$ cat config.mk
export PLATFORM = ihp-sg13g2
export DESIGN_NAME = sb_req_queue
export DESIGN_NICKNAME = d
export VERILOG_FILES = /design/src/rtl/sb_req_queue.sv
export SDC_FILE = /design/constraint.sdc
export NUM_CORES = 1
export LEC_CHECK = 0
export ABC_AREA = 1
export BUFFER_PORTS_ARGS = -buffer_cell sg13g2_buf_2
export CORE_ASPECT_RATIO = 0.6
export CORE_MARGIN = 22
export CORE_UTILIZATION = 54
export DETAILED_ROUTE_END_ITERATION = 16
export PLACE_DENSITY = 0.76
export SLEW_MARGIN = 25
export SYNTH_ARGS = -nofsm -noshare
export SYNTH_HDL_FRONTEND = slang
export SYNTH_SLANG_ARGS = --single-unit
$ cat constraint.sdc
create_clock -name clock -period 1.4 [get_ports clock]
set_clock_uncertainty 0.1 [all_clocks]
set_input_delay 0.07 -clock clock [delete_from_list [all_inputs] [get_ports clock]]
set_output_delay 0.07 -clock clock [all_outputs]
set_load 0.05 [all_outputs]
$ cat src/rtl/sb_req_queue.sv
// sb_req_queue: request queue and issue controller in front of the simple-bus
// processor interface. Client commands are buffered in a small FIFO and replayed
// one at a time as an access pulse plus held control/address/data. Read data
// from the bus comes back to the client as a single-cycle response.
//
// Optional feature: define SB_STATS_EN to add saturating 16-bit issue counters
// (stat_rd, stat_wr). Without the macro these ports and counters do not exist.
module sb_req_queue #(
    parameter int DEPTH      = 4,   // FIFO entries, power of two, >= 2
    parameter int GAP_CYCLES = 2    // idle cycles after each transaction, 0..15
) (
    input  logic        clock,
    input  logic        resetN,
    // client command port
    input  logic        cmd_valid,
    output logic        cmd_ready,
    input  logic        cmd_read,
    input  logic [23:0] cmd_addr,
    input  logic [7:0]  cmd_wdata,
    // processor interface side
    output logic        pb_access,
    output logic        pb_doRead,
    output logic        pb_wDataRdy,
    output logic [23:0] pb_addr,
    output logic [7:0]  pb_wdata,
    input  logic        pb_idle,
    input  logic        pb_rd_valid,
    input  logic [7:0]  pb_rd_data,
    // client response port
    output logic        rsp_valid,
    output logic [7:0]  rsp_data,
    output logic        busy
`ifdef SB_STATS_EN
    ,
    output logic [15:0] stat_rd,
    output logic [15:0] stat_wr
`endif
);

    localparam int            AW         = $clog2(DEPTH);
    localparam int            EW         = 33;             // {read, addr[23:0], wdata[7:0]}
    localparam logic [AW:0]   FULL_COUNT = DEPTH[AW:0];
    localparam logic [3:0]    GAP_LOAD   = GAP_CYCLES[3:0];

    typedef enum logic [2:0] {
        ST_IDLE,
        ST_ISSUE,
        ST_WAIT_BUSY,
        ST_WAIT_DONE,
        ST_GAP
    } state_t;

    // ------------------------------------------------------------------
    // Command FIFO
    // ------------------------------------------------------------------
    logic [EW-1:0] fifo_mem [DEPTH];
    logic [AW-1:0] wr_ptr_reg;
    logic [AW-1:0] rd_ptr_reg;
    logic [AW:0]   count_reg;

    logic          fifo_full;
    logic          fifo_empty;
    logic          push;
    logic          pop;

    assign fifo_full  = (count_reg == FULL_COUNT);
    assign fifo_empty = (count_reg == '0);

    // A full queue refuses the push even when a pop happens on the same edge.
    assign cmd_ready  = !fifo_full;
    assign push       = cmd_valid && !fifo_full;

    // Storage array: written on push, no reset so it maps onto RAM.
    always_ff @(posedge clock) begin
        if (push) begin
            fifo_mem[wr_ptr_reg] <= {cmd_read, cmd_addr, cmd_wdata};
        end
    end

    // Pointer and occupancy bookkeeping; pointers wrap naturally at DEPTH.
    always_ff @(posedge clock) begin
        if (!resetN) begin
            wr_ptr_reg <= '0;
            rd_ptr_reg <= '0;
            count_reg  <= '0;
        end else begin
            if (push) begin
                wr_ptr_reg <= wr_ptr_reg + 1'b1;
            end
            if (pop) begin
                rd_ptr_reg <= rd_ptr_reg + 1'b1;
            end
            case ({push, pop})
                2'b10:   count_reg <= count_reg + 1'b1;
                2'b01:   count_reg <= count_reg - 1'b1;
                default: count_reg <= count_reg;
            endcase
        end
    end

    // ------------------------------------------------------------------
    // Issue FSM
    // ------------------------------------------------------------------
    state_t     state_reg;
    state_t     state_next;
    logic [3:0] gap_cnt_reg;
    logic [3:0] gap_cnt_next;
    logic       clear_hold;
    logic       rsp_capture;

    logic        pb_access_reg;
    logic        pb_doRead_reg;
    logic        pb_wDataRdy_reg;
    logic [23:0] pb_addr_reg;
    logic [7:0]  pb_wdata_reg;
    logic        rsp_valid_reg;
    logic [7:0]  rsp_data_reg;

    // State and gap counter registers.
    always_ff @(posedge clock) begin
        if (!resetN) begin
            state_reg   <= ST_IDLE;
            gap_cnt_reg <= '0;
        end else begin
            state_reg   <= state_next;
            gap_cnt_reg <= gap_cnt_next;
        end
    end

    // Next-state logic plus the pop / hold-clear / read-capture strobes.
    always_comb begin
        state_next   = state_reg;
        gap_cnt_next = gap_cnt_reg;
        pop          = 1'b0;
        clear_hold   = 1'b0;
        rsp_capture  = 1'b0;
        case (state_reg)
            ST_IDLE: begin
                // The FIFO head only becomes visible one edge after its push.
                if (!fifo_empty && pb_idle) begin
                    pop        = 1'b1;
                    state_next = ST_ISSUE;
                end
            end
            ST_ISSUE: begin
                state_next = ST_WAIT_BUSY;
            end
            ST_WAIT_BUSY: begin
                if (!pb_idle) begin
                    state_next = ST_WAIT_DONE;
                end
            end
            ST_WAIT_DONE: begin
                // Bus data is only meaningful while a read is outstanding.
                rsp_capture = pb_rd_valid && pb_doRead_reg;
                if (pb_idle) begin
                    clear_hold = 1'b1;
                    if (GAP_CYCLES == 0) begin
                        state_next = ST_IDLE;
                    end else begin
                        state_next   = ST_GAP;
                        gap_cnt_next = GAP_LOAD;
                    end
                end
            end
            ST_GAP: begin
                // Stays exactly GAP_CYCLES cycles in this state.
                if (gap_cnt_reg <= 4'd1) begin
                    gap_cnt_next = '0;
                    state_next   = ST_IDLE;
                end else begin
                    gap_cnt_next = gap_cnt_reg - 4'd1;
                end
            end
            default: begin
                state_next = ST_IDLE;
            end
        endcase
    end

    // Hold registers: loaded straight from the FIFO head on pop (registered
    // RAM read), kept through the transaction, cleared when it completes.
    always_ff @(posedge clock) begin
        if (!resetN) begin
            pb_access_reg   <= 1'b0;
            pb_doRead_reg   <= 1'b0;
            pb_wDataRdy_reg <= 1'b0;
            pb_addr_reg     <= '0;
            pb_wdata_reg    <= '0;
        end else begin
            pb_access_reg <= pop;
            if (pop) begin
                pb_doRead_reg   <= fifo_mem[rd_ptr_reg][32];
                pb_wDataRdy_reg <= !fifo_mem[rd_ptr_reg][32];
                pb_addr_reg     <= fifo_mem[rd_ptr_reg][31:8];
                pb_wdata_reg    <= fifo_mem[rd_ptr_reg][7:0];
            end else if (clear_hold) begin
                pb_doRead_reg   <= 1'b0;
                pb_wDataRdy_reg <= 1'b0;
                pb_addr_reg     <= '0;
                pb_wdata_reg    <= '0;
            end
        end
    end

    // Read response: one-cycle pulse, data held until the next capture.
    always_ff @(posedge clock) begin
        if (!resetN) begin
            rsp_valid_reg <= 1'b0;
            rsp_data_reg  <= '0;
        end else begin
            rsp_valid_reg <= rsp_capture;
            if (rsp_capture) begin
                rsp_data_reg <= pb_rd_data;
            end
        end
    end

    assign pb_access   = pb_access_reg;
    assign pb_doRead   = pb_doRead_reg;
    assign pb_wDataRdy = pb_wDataRdy_reg;
    assign pb_addr     = pb_addr_reg;
    assign pb_wdata    = pb_wdata_reg;
    assign rsp_valid   = rsp_valid_reg;
    assign rsp_data    = rsp_data_reg;
    assign busy        = (state_reg != ST_IDLE) || !fifo_empty;

`ifdef SB_STATS_EN
    // ------------------------------------------------------------------
    // Issue statistics: index 0 counts reads, index 1 counts writes.
    // ------------------------------------------------------------------
    logic [1:0] stat_hit;

    assign stat_hit[0] = (state_reg == ST_ISSUE) &&  pb_doRead_reg;
    assign stat_hit[1] = (state_reg == ST_ISSUE) && !pb_doRead_reg;

    for (genvar gi = 0; gi < 2; gi++) begin : g_stat
        logic [15:0] cnt_reg;

        // Saturating counter bumped once per issued transaction of its type.
        always_ff @(posedge clock) begin
            if (!resetN) begin
                cnt_reg <= '0;
            end else if (stat_hit[gi] && (cnt_reg != 16'hFFFF)) begin
                cnt_reg <= cnt_reg + 16'd1;
            end
        end
    end

    assign stat_rd = g_stat[0].cnt_reg;
    assign stat_wr = g_stat[1].cnt_reg;
`endif

endmodule
==> results of run 1 <==
[cell usage after synthesis (7+ instances only)]
master,count,share of area
buf_8,15,0.022
buf_4,12,0.011
a21o_1,7,0.0055
a21oi_1,82,0.046
buf_1,24,0.011
nand2b_1,20,0.011
nand3_1,71,0.040
nor2_1,16,0.0072
inv_1,117,0.040
o21ai_1,202,0.11
dfrbpq_1,192,0.58
nand2_1,184,0.083
buf_2,16,0.0090
[cell type report]
type	instances	area, um^2	area share
multi-input cells	603	5180	0.250
repair buffers	251	2610	0.126
inverters	118	644	0.0311
tie cells	192	1390	0.0672
clock buffers	49	1500	0.0725
flip-flops and latches	192	9410	0.454
[power breakdown]
| part | switching (mW) | internal (mW) | total, mW |
|---|---|---|---|
| Sequential | 0.648 | 10.1 | 10.7 |
| Combinational | 2.39 | 1.41 | 3.80 |
| Clock | 1.67 | 3.39 | 5.06 |
[critical path, delay by kind of cell (launching register included)]
family	cells	cell delay, ns
buffers and inverters	2	0.24
DFF	1	0.21
and+or+nand+nor	5	0.43
AOI/OAI and AO/OA	1	0.19
[how the worst max path moves through the flow]
stage | slack [ns] | end | startpoint | depth (start not counted)
6_report | 0.09 | fifo_mem[1][24]$_DFFE_PP_ | count_reg[1]$_SDFFE_PN0P_ | 8
5_1_grt | 0.002 | rd_ptr_reg[1]$_SDFFE_PN0P_ | state_reg[1]$_SDFFE_PN0P_ | 7
4_1_cts | 0.07 | fifo_mem[2][24]$_DFFE_PP_ | count_reg[0]$_SDFFE_PN0P_ | 9
3_5_place_dp | 0.11 | fifo_mem[2][24]$_DFFE_PP_ | count_reg[0]$_SDFFE_PN0P_ | 9
3_3_place_gp | 0.16 | rd_ptr_reg[1]$_SDFFE_PN0P_ | count_reg[0]$_SDFFE_PN0P_ | 8
2_1_floorplan | 0.20 | fifo_mem[2][15]$_DFFE_PP_ | count_reg[0]$_SDFFE_PN0P_ | 10
[layer usage]
metal	vias up	global-route usage	share of wire
Metal5	-	0	0
Metal4	0	0.00160	0.027
Metal3	142	0.134	0.43
Metal1	4015	-	-
Metal2	3303	0.216	0.54
[repair_timing]
item	CTS	global route
hold buffers	45	0
setup endpoints to repair	0	41
gates resized for setup	0	8
setup buffers	0	0
endpoints found under the hold margin	165	0
[cells by family (layout without fill, tap and decap cells)]
group,count (synthesis),after routing,synth area share
xor gates and xnor gates,1,1,0.000903
and+or+nand+nor,309,309,0.154
AOI/OAI and AO/OA,293,293,0.167
DFF,192,192,0.585
other,1,192,0.000451
buffers and inverters,185,418,0.0927
==> results.tsv, run 1 <==
metric	value	unit
outcome	finished with violations	
violations	max-fanout violations	
yosys_warnings	1	
power_leakage	683	nW
arrival	1.43	ns
cts_sinks	192	
grt-ovfl-total	0	
cp_max_fo	8	
worst_slew_pin_slew	0.231	ns
rsz0062_at_grt	no	
setup_tns	0	ns
ios	92	
initial_core_util	0.547	
die_area	0.0474	mm^2
layoutNonFillerInstCount	1405	
drv_fanout	1	
holdWs	0.181	ns
largest_reg_flops	132	
synth_cell_types	26	
final_common_cell	o21ai_1	
io_buffer_count	91	
stdcell_area	0.0207	mm^2
period_needed	1.31	ns
ys.flop_type	dfrbpq_1	
worstSetupPathType	flop to flop	
crit_top_cell	nand2_2	
placed_cell_area	0.0185	mm^2
n_antenna_cell	0	
hold_violations	0	
drtAntennaViolNets	0	
routed_via_density	5.31	
grt_pass1_wl	48100	um
syn_area	0.0161	mm^2
ys_seq_area_frac	0.585	
row_count	35	
hold_class	flop to flop	
rr_worst_depth	8	
drive_gt1_frac	0.132	
cts_buffers	49	
worst_r2r_endpoint	fifo_mem[1][24]$_DFFE_PP_	
vias	7460	
nFillCells	1360	
final_cell_mix	o21ai_1 (202), tiehi (192), dfrbpq_1 (191)	
holdPathEnd	gap_cnt_reg[3]$_SDFFE_PN0P_	
cts_tree	built	
setup_ws	0.0851	ns
clock_latency	0.38	ns
dpl.hpwl	22300	um
syn_inst	981	
wirelength	30300	um
hold_depth	2	
setup_viol	0	
slowest_delay	0.21	ns
final_nets	1453	
synthToLayoutAreaGrowth	28.9	%
cts.reportedPaths.clkPinSlew	0.03	ns
slew_headroom	0.908	
place_ws	0.107	ns
grt_pass1_vias	7638	
path_cells	nor2_2 > nand2_2 > nand2_2 > nor2_2 > nand2_2 > buf_4 > buf_2 > o21ai_1	
route.metal3.wl	13100	um
dr.pass1.iters	5	
regToRegStartpoint	count_reg[1]$_SDFFE_PN0P_	
coreArea	0.0294	mm^2
clk_path_buf_depth	3	
peakVddDrop	22100	uV
p_total	19.6	mW
first_iter_violations	327	
avgSynthCellArea	16.4	um^2
slew_violations	0	
n_tap_cell	0	
end_kind	flop	
final_util	0.705	
cts-root-buf	buf_8	
fp.dieW	267	um
grt_start_max_net_pins	17	
place_inst	1311	
period_share	0.939	
p_per_area	943	mW/mm^2
worst_setup_path_start_kind	flop	
drv_cap	0	
fp.dieH	178	um
wl_metal2	16400	um
wl_metal4	832	um
synth_seq_cells	192	
grt_usage	0.0852	
worstPathRequired	1.51	ns
worstHoldStart	gap_cnt_reg[3]$_SDFFE_PN0P_	
routabilityCongestion	0.484	
clock.fmax	0.760	GHz
crit_slowest_cell	dfrbpq_1	
r2r_slack	0.09	ns
drc	0	
wl_per_cell	21.6	um
grt_antenna_before_repair	0	
ctsHtreeMaxLevel	5	
No activity file was read; power rests on OpenSTA's default activity.
==> run 2: changes to the inputs <==
CORE_ASPECT_RATIO = not set   (was 0.6)
CORE_MARGIN = 20   (was 22)
CTS_BUF_LIST = sg13g2_buf_16   (was not set)
==> run 2 against run 1 <==
The flow still finishes with violations (max-fanout violations). Non-clock buffer count rose by 1. First-iteration DRC count is 20% lower. Count of clock-buffer cells in the layout unchanged. Clock power rose by 39%. Critical path depth shrank 1. Die area decreased by 4.7%. Sequential power about the same. Flip-flop and latch count is the same. Hold slack better by 0.00072 ns. Register-to-register slack worse by 0.02 ns. Via count shrank 0.35%. Maximum frequency shrank 1.8%. Largest power group unchanged.
==> results.tsv, run 2 (same netlist as run 1, synthesis figures left out) <==
metric	value	unit	change
outcome	finished with violations		
violations	max-fanout violations		
hold_class	flop to flop		
largest_reg_flops	132		unchanged
slew_violations	0		unchanged
slowest_delay	0.22	ns	about the same
io_buffer_count	91		unchanged
drc	0		unchanged
path_cells	nor3_2 > nand3_1 > nor2_1 > buf_4 > buf_4 > nand3_1 > nand2_1		
worst_slew_pin_slew	0.264	ns	+0.0332 ns
drv_fanout	1		unchanged
fp.dieW	213	um	-20%
dpl.hpwl	22000	um	-1.2%
route.metal3.wl	13100	um	-0.11%
crit_slowest_cell	nand3_1		
wl_metal2	16600	um	+1.1%
row_count	44		+26%
p_per_area	1010	mW/mm^2	+6.6%
place_inst	1308		-0.23%
p_total	21.6	mW	+10%
cts_buffers	49		unchanged
grt_antenna_before_repair	0		unchanged
vias	7434		-0.35%
hold_violations	0		unchanged
grt_pass1_wl	48300	um	+0.54%
final_nets	1454		+0.069%
final_cell_mix	o21ai_1 (202), dfrbpq_1 (192), tiehi (192)		
final_common_cell	o21ai_1		
cts_tree	built		
cts_sinks	192		unchanged
wirelength	30600	um	+1.0%
peakVddDrop	28300	uV	+28%
routed_via_density	5.29		-0.42%
period_needed	1.34	ns	+0.0244 ns
first_iter_violations	261		-20%
ctsHtreeMaxLevel	5		unchanged
clock_latency	0.29	ns	-0.09 ns
period_share	0.957		+0.0175
coreArea	0.0287	mm^2	-2.5%
end_kind	flop		
wl_metal4	976	um	+17%
setup_viol	0		unchanged
drv_cap	0		unchanged
grt_usage	0.0911		+0.00581
rsz0062_at_grt	yes		
clock.fmax	0.747	GHz	-1.8%
clk_path_buf_depth	3		unchanged
synthToLayoutAreaGrowth	33.2	%	
drtAntennaViolNets	0		unchanged
fp.dieH	213	um	+20%
wl_per_cell	21.8	um	+0.93%
power_leakage	624	nW	-8.6%
grt_start_max_net_pins	17		unchanged
die_area	0.0452	mm^2	-4.7%
grtUsagemetal4	0.00276		+0.00117
ios	92		unchanged
n_antenna_cell	0		unchanged
initial_core_util	0.561		+0.0142
n_tap_cell	0		unchanged
grt-ovfl-total	0		unchanged
drive_gt1_frac	0.141		+0.00915
worst_setup_path_start_kind	flop		
cp_max_fo	8		unchanged
routabilityCongestion	0.525		+8.4%
cts.reportedPaths.clkPinSlew	0.02	ns	about the same
worstPathRequired	1.46	ns	-0.05 ns
worstSetupPathType	flop to flop		
grt_use_metal2	0.231		+0.0148
arrival	1.40	ns	-0.03 ns
dr.pass1.iters	4		-1
slew_headroom	0.895		-0.0133
busiest_layer	Metal2		
layoutNonFillerInstCount	1406		+0.071%
metal3_usage	0.141		+0.00725
grt_pass1_vias	7582		-0.73%
cts-root-buf	buf_16		
==> run 2: cell types whose count changed in the layout (fill, tap and decap cells not counted) <==
cell / delta
buf_16: +33
nor2_1: -2
buf_4: +10
buf_1: -11
dfrbpq_2: -1
nor2_2: +2
dfrbpq_1: +1
buf_8: -41
buf_2: +10
==> run 2: path summary, 6_finish.rpt <==
| path | start | slack [ns] | end | depth (start not counted) |
|---|---|---|---|---|
| worst max-delay path | state_reg[1]$_SDFFE_PN0P_ | 0.06 | pb_wdata[0]$_SDFFE_PN0P_ | 7 |
| worst min-delay path | gap_cnt_reg[3]$_SDFFE_PN0P_ | 0.18 | gap_cnt_reg[3]$_SDFFE_PN0P_ | 2 |
| worst max register to register | state_reg[1]$_SDFFE_PN0P_ | 0.06 | pb_wdata[0]$_SDFFE_PN0P_ | 7 |
| worst min register to register | gap_cnt_reg[3]$_SDFFE_PN0P_ | 0.18 | gap_cnt_reg[3]$_SDFFE_PN0P_ | 2 |
==> run 2: where the power goes <==
| group | total [mW] | switching (mW) | internal, mW |
|---|---|---|---|
| Combinational | 3.82 | 2.39 | 1.43 |
| Sequential | 10.7 | 0.662 | 10.1 |
| Clock | 7.01 | 1.94 | 5.07 |
| Total | 21.6 | 4.99 | 16.6 |
==> run 2: final cells by class <==
cell class	instances	area [um^2]
tie cells	192	1390
fillers	1215	7240
clock buffers	49	2220
multi-input cells	603	5180
inverters	118	644
repair buffers	252	2570
flip-flops and latches	192	9410
==> run 2: worst max-delay path: cells and delay by family, from the launching register on <==
family	cells	cell delay, ns
DFF	1	0.21
and+or+nand+nor	5	0.65
buffers and inverters	2	0.26
==> run 2: timing repair <==
item	CTS	global route
setup endpoints to repair	0	34
setup buffers	0	4
hold buffers	45	0
resized for setup	0	11
hold endpoints to repair	150	0
==> run 2: stage by stage <==
stage	instance area, um^2	worst slack, ns	setup TNS, ns	util	hold WS (ns)
after floorplan	17500	0.196	0	-	0.0971
after global placement	18400	0.134	0	0.642	0.175
after detailed placement	18400	0.0900	0	0.642	0.178
after CTS	21400	0.0624	0	0.745	0.185
after global routing	21400	-0.0319	-0.0909	0.748	0.199
final	21400	0.0606	0	0.748	0.182
==> run 2: layer usage <==
layer / share of wire / vias to the layer above
Metal4: 0.032 / 0
Metal1: - / 4019
Metal2: 0.54 / 3292
Metal3: 0.43 / 123
Metal5: 0 / -
==> run 3: changes to the inputs <==
SETUP_SLACK_MARGIN = 0.2   (was not set)
==> run 3 against run 2 <==
The flow still finishes with violations (max-fanout violations). Sequential power is essentially flat. Hold slack gained 0.0018 ns. Clock power is essentially flat. Non-clock buffer count grew 19.
==> results.tsv, run 3 (same netlist as run 1, synthesis figures left out) <==
metric	value	unit	change
outcome	finished with violations		
violations	max-fanout violations		
grt_pass1_vias	7479		-1.4%
n_antenna_cell	0		unchanged
arrival	1.29	ns	-0.11 ns
die_area	0.0452	mm^2	unchanged
wl_per_cell	23.4	um	+7.6%
clk_path_buf_depth	3		unchanged
initial_core_util	0.561		unchanged
worstPathRequired	1.43	ns	-0.03 ns
final_cell_mix	o21ai_1 (202), tiehi (192), dfrbpq_1 (184)		
clock.fmax	0.792	GHz	+6.1%
p_per_area	989	mW/mm^2	-1.7%
hold_class	flop to flop		
slowest_delay	0.19	ns	-0.03 ns
drive_gt1_frac	0.177		+0.0358
cts_sinks	192		unchanged
rsz0062_at_grt	yes		
drtAntennaViolNets	0		unchanged
regToRegStartpoint	count_reg[0]$_SDFFE_PN0P_		
power_leakage	600	nW	-3.8%
io_buffer_count	91		unchanged
fp.dieW	213	um	unchanged
final_nets	1473		+1.3%
drc	0		unchanged
slew_violations	0		unchanged
grt-ovfl-total	0		unchanged
worst_r2r_endpoint	fifo_mem[1][31]$_DFFE_PP_		
vias	7886		+6.1%
final_common_cell	o21ai_1		
end_kind	flop		
routabilityCongestion	0.515		-2.0%
setup_tns	0	ns	unchanged
setup_viol	0		unchanged
grt_antenna_before_repair	0		unchanged
grt_pass1_wl	48300	um	-0.18%
dpl.hpwl	22000	um	about the same
path_cells	nor2_2 > nand2_2 > nand2_2 > nor2_2 > nand2_2 > buf_8 > buf_8 > o21ai_1		
slew_headroom	0.903		+0.00800
cts-root-buf	buf_16		
cts_buffers	49		unchanged
largest_reg_flops	132		unchanged
hold_depth	2		unchanged
fp.dieH	213	um	unchanged
clock_latency	0.29	ns	about the same
first_iter_violations	410		+57%
coreArea	0.0287	mm^2	unchanged
r2r_slack	0.14	ns	+0.08 ns
hold_violations	0		unchanged
cp_max_fo	8		unchanged
worst_slew_pin_slew	0.244	ns	-0.0201 ns
peakVddDrop	15300	uV	-46%
row_count	44		unchanged
worstSetupPathType	flop to flop		
worstHoldStart	gap_cnt_reg[3]$_SDFFE_PN0P_		
ios	92		unchanged
dr.pass1.iters	4		unchanged
n_tap_cell	0		unchanged
crit_top_cell	nand2_2		
drv_cap	0		unchanged
synthToLayoutAreaGrowth	40.0	%	
holdPathEnd	gap_cnt_reg[3]$_SDFFE_PN0P_		
holdWs	0.183	ns	+0.00179 ns
drv_fanout	1		unchanged
worst_setup_path_start_kind	flop		
stdcell_area	0.0225	mm^2	+5.1%
routed_via_density	5.53		+4.5%
grt_usage	0.0914		+0.000302
grt_start_max_net_pins	17		unchanged
period_share	0.902		-0.0551
placed_cell_area	0.0183	mm^2	-0.42%
crit_slowest_cell	dfrbpq_2		
cts_tree	built		
ctsHtreeMaxLevel	5		unchanged
wirelength	33400	um	+9.2%
cts.reportedPaths.clkPinSlew	0.02	ns	about the same
period_needed	1.26	ns	-0.0772 ns
rr_worst_depth	8		+1
run 3: cell types whose count changed in the layout (fill, tap and decap cells not counted), sizes merged:
cell	previous run	this run
inv	118	120
buf	256	275
run 3: how the worst max path moves through the flow:
stage | start | to | slack (ns) | depth (start not counted)
floorplan | count_reg[1]$_SDFFE_PN0P_ | fifo_mem[2][15]$_DFFE_PP_ | 0.20 | 10
global placement | state_reg[0]$_SDFFE_PN0P_ | pb_addr[15]$_SDFFE_PN0P_ | 0.14 | 7
detailed placement | count_reg[1]$_SDFFE_PN0P_ | fifo_mem[0][15]$_DFFE_PP_ | 0.04 | 9
CTS | count_reg[0]$_SDFFE_PN0P_ | fifo_mem[0][15]$_DFFE_PP_ | 0.18 | 9
global route | count_reg[0]$_SDFFE_PN0P_ | fifo_mem[3][24]$_DFFE_PP_ | 0.07 | 9
finish | count_reg[0]$_SDFFE_PN0P_ | fifo_mem[1][31]$_DFFE_PP_ | 0.14 | 8
run 3: power by group:
group / total (mW) / switching [mW] / internal, mW
clock: 7.03 / 1.95 / 5.07
sequential: 10.8 / 0.711 / 10.1
combinational: 4.44 / 2.58 / 1.87
total: 22.3 / 5.24 / 17.0
run 3: final cells by class:
cell class	count	area, um^2
flip-flops and latches	192	9420
fillers	1056	6150
multi-input cells	603	5230
repair buffers	271	3580
clock buffers	49	2220
tie cells	192	1390
inverters	118	657
clock inverters	2	10.9
run 3: repair_timing:
action / in CTS / in global routing
pin swaps: 4 / 42
setup buffers: 7 / 23
endpoints found under the setup margin: 116 / 171
hold buffers: 44 / 1
resized for setup: 50 / 118
cloned: 0 / 0
hold endpoints to repair: 147 / 4
run 3: critical path, delay by kind of cell (launching register included):
kind                   cells  cell delay [ns]
AO/OA/AOI/OAI              1             0.13
flip-flops                 1             0.19
AND/OR/NAND/NOR            5             0.46
buffers and inverters      2             0.21
run 3: metal layers:
layer   wire, um  track usage  vias up
Metal1         -            -     4058
Metal2     18300        0.239     3523
Metal3     13200        0.138      298
Metal4      1850    0.0000986        7
Metal5        70            0        -
run 3: per-stage QoR:
step                      power [mW]  cells   util  setup slack (ns)
after global routing            23.1   1427  0.785            0.0728
after detailed placement        14.4   1301  0.639            0.0377
after CTS                       21.7   1403  0.750             0.180
after floorplan                 13.4   1172      -             0.200
after global placement          14.2   1301  0.639             0.141
final                           22.3   1427  0.785             0.138
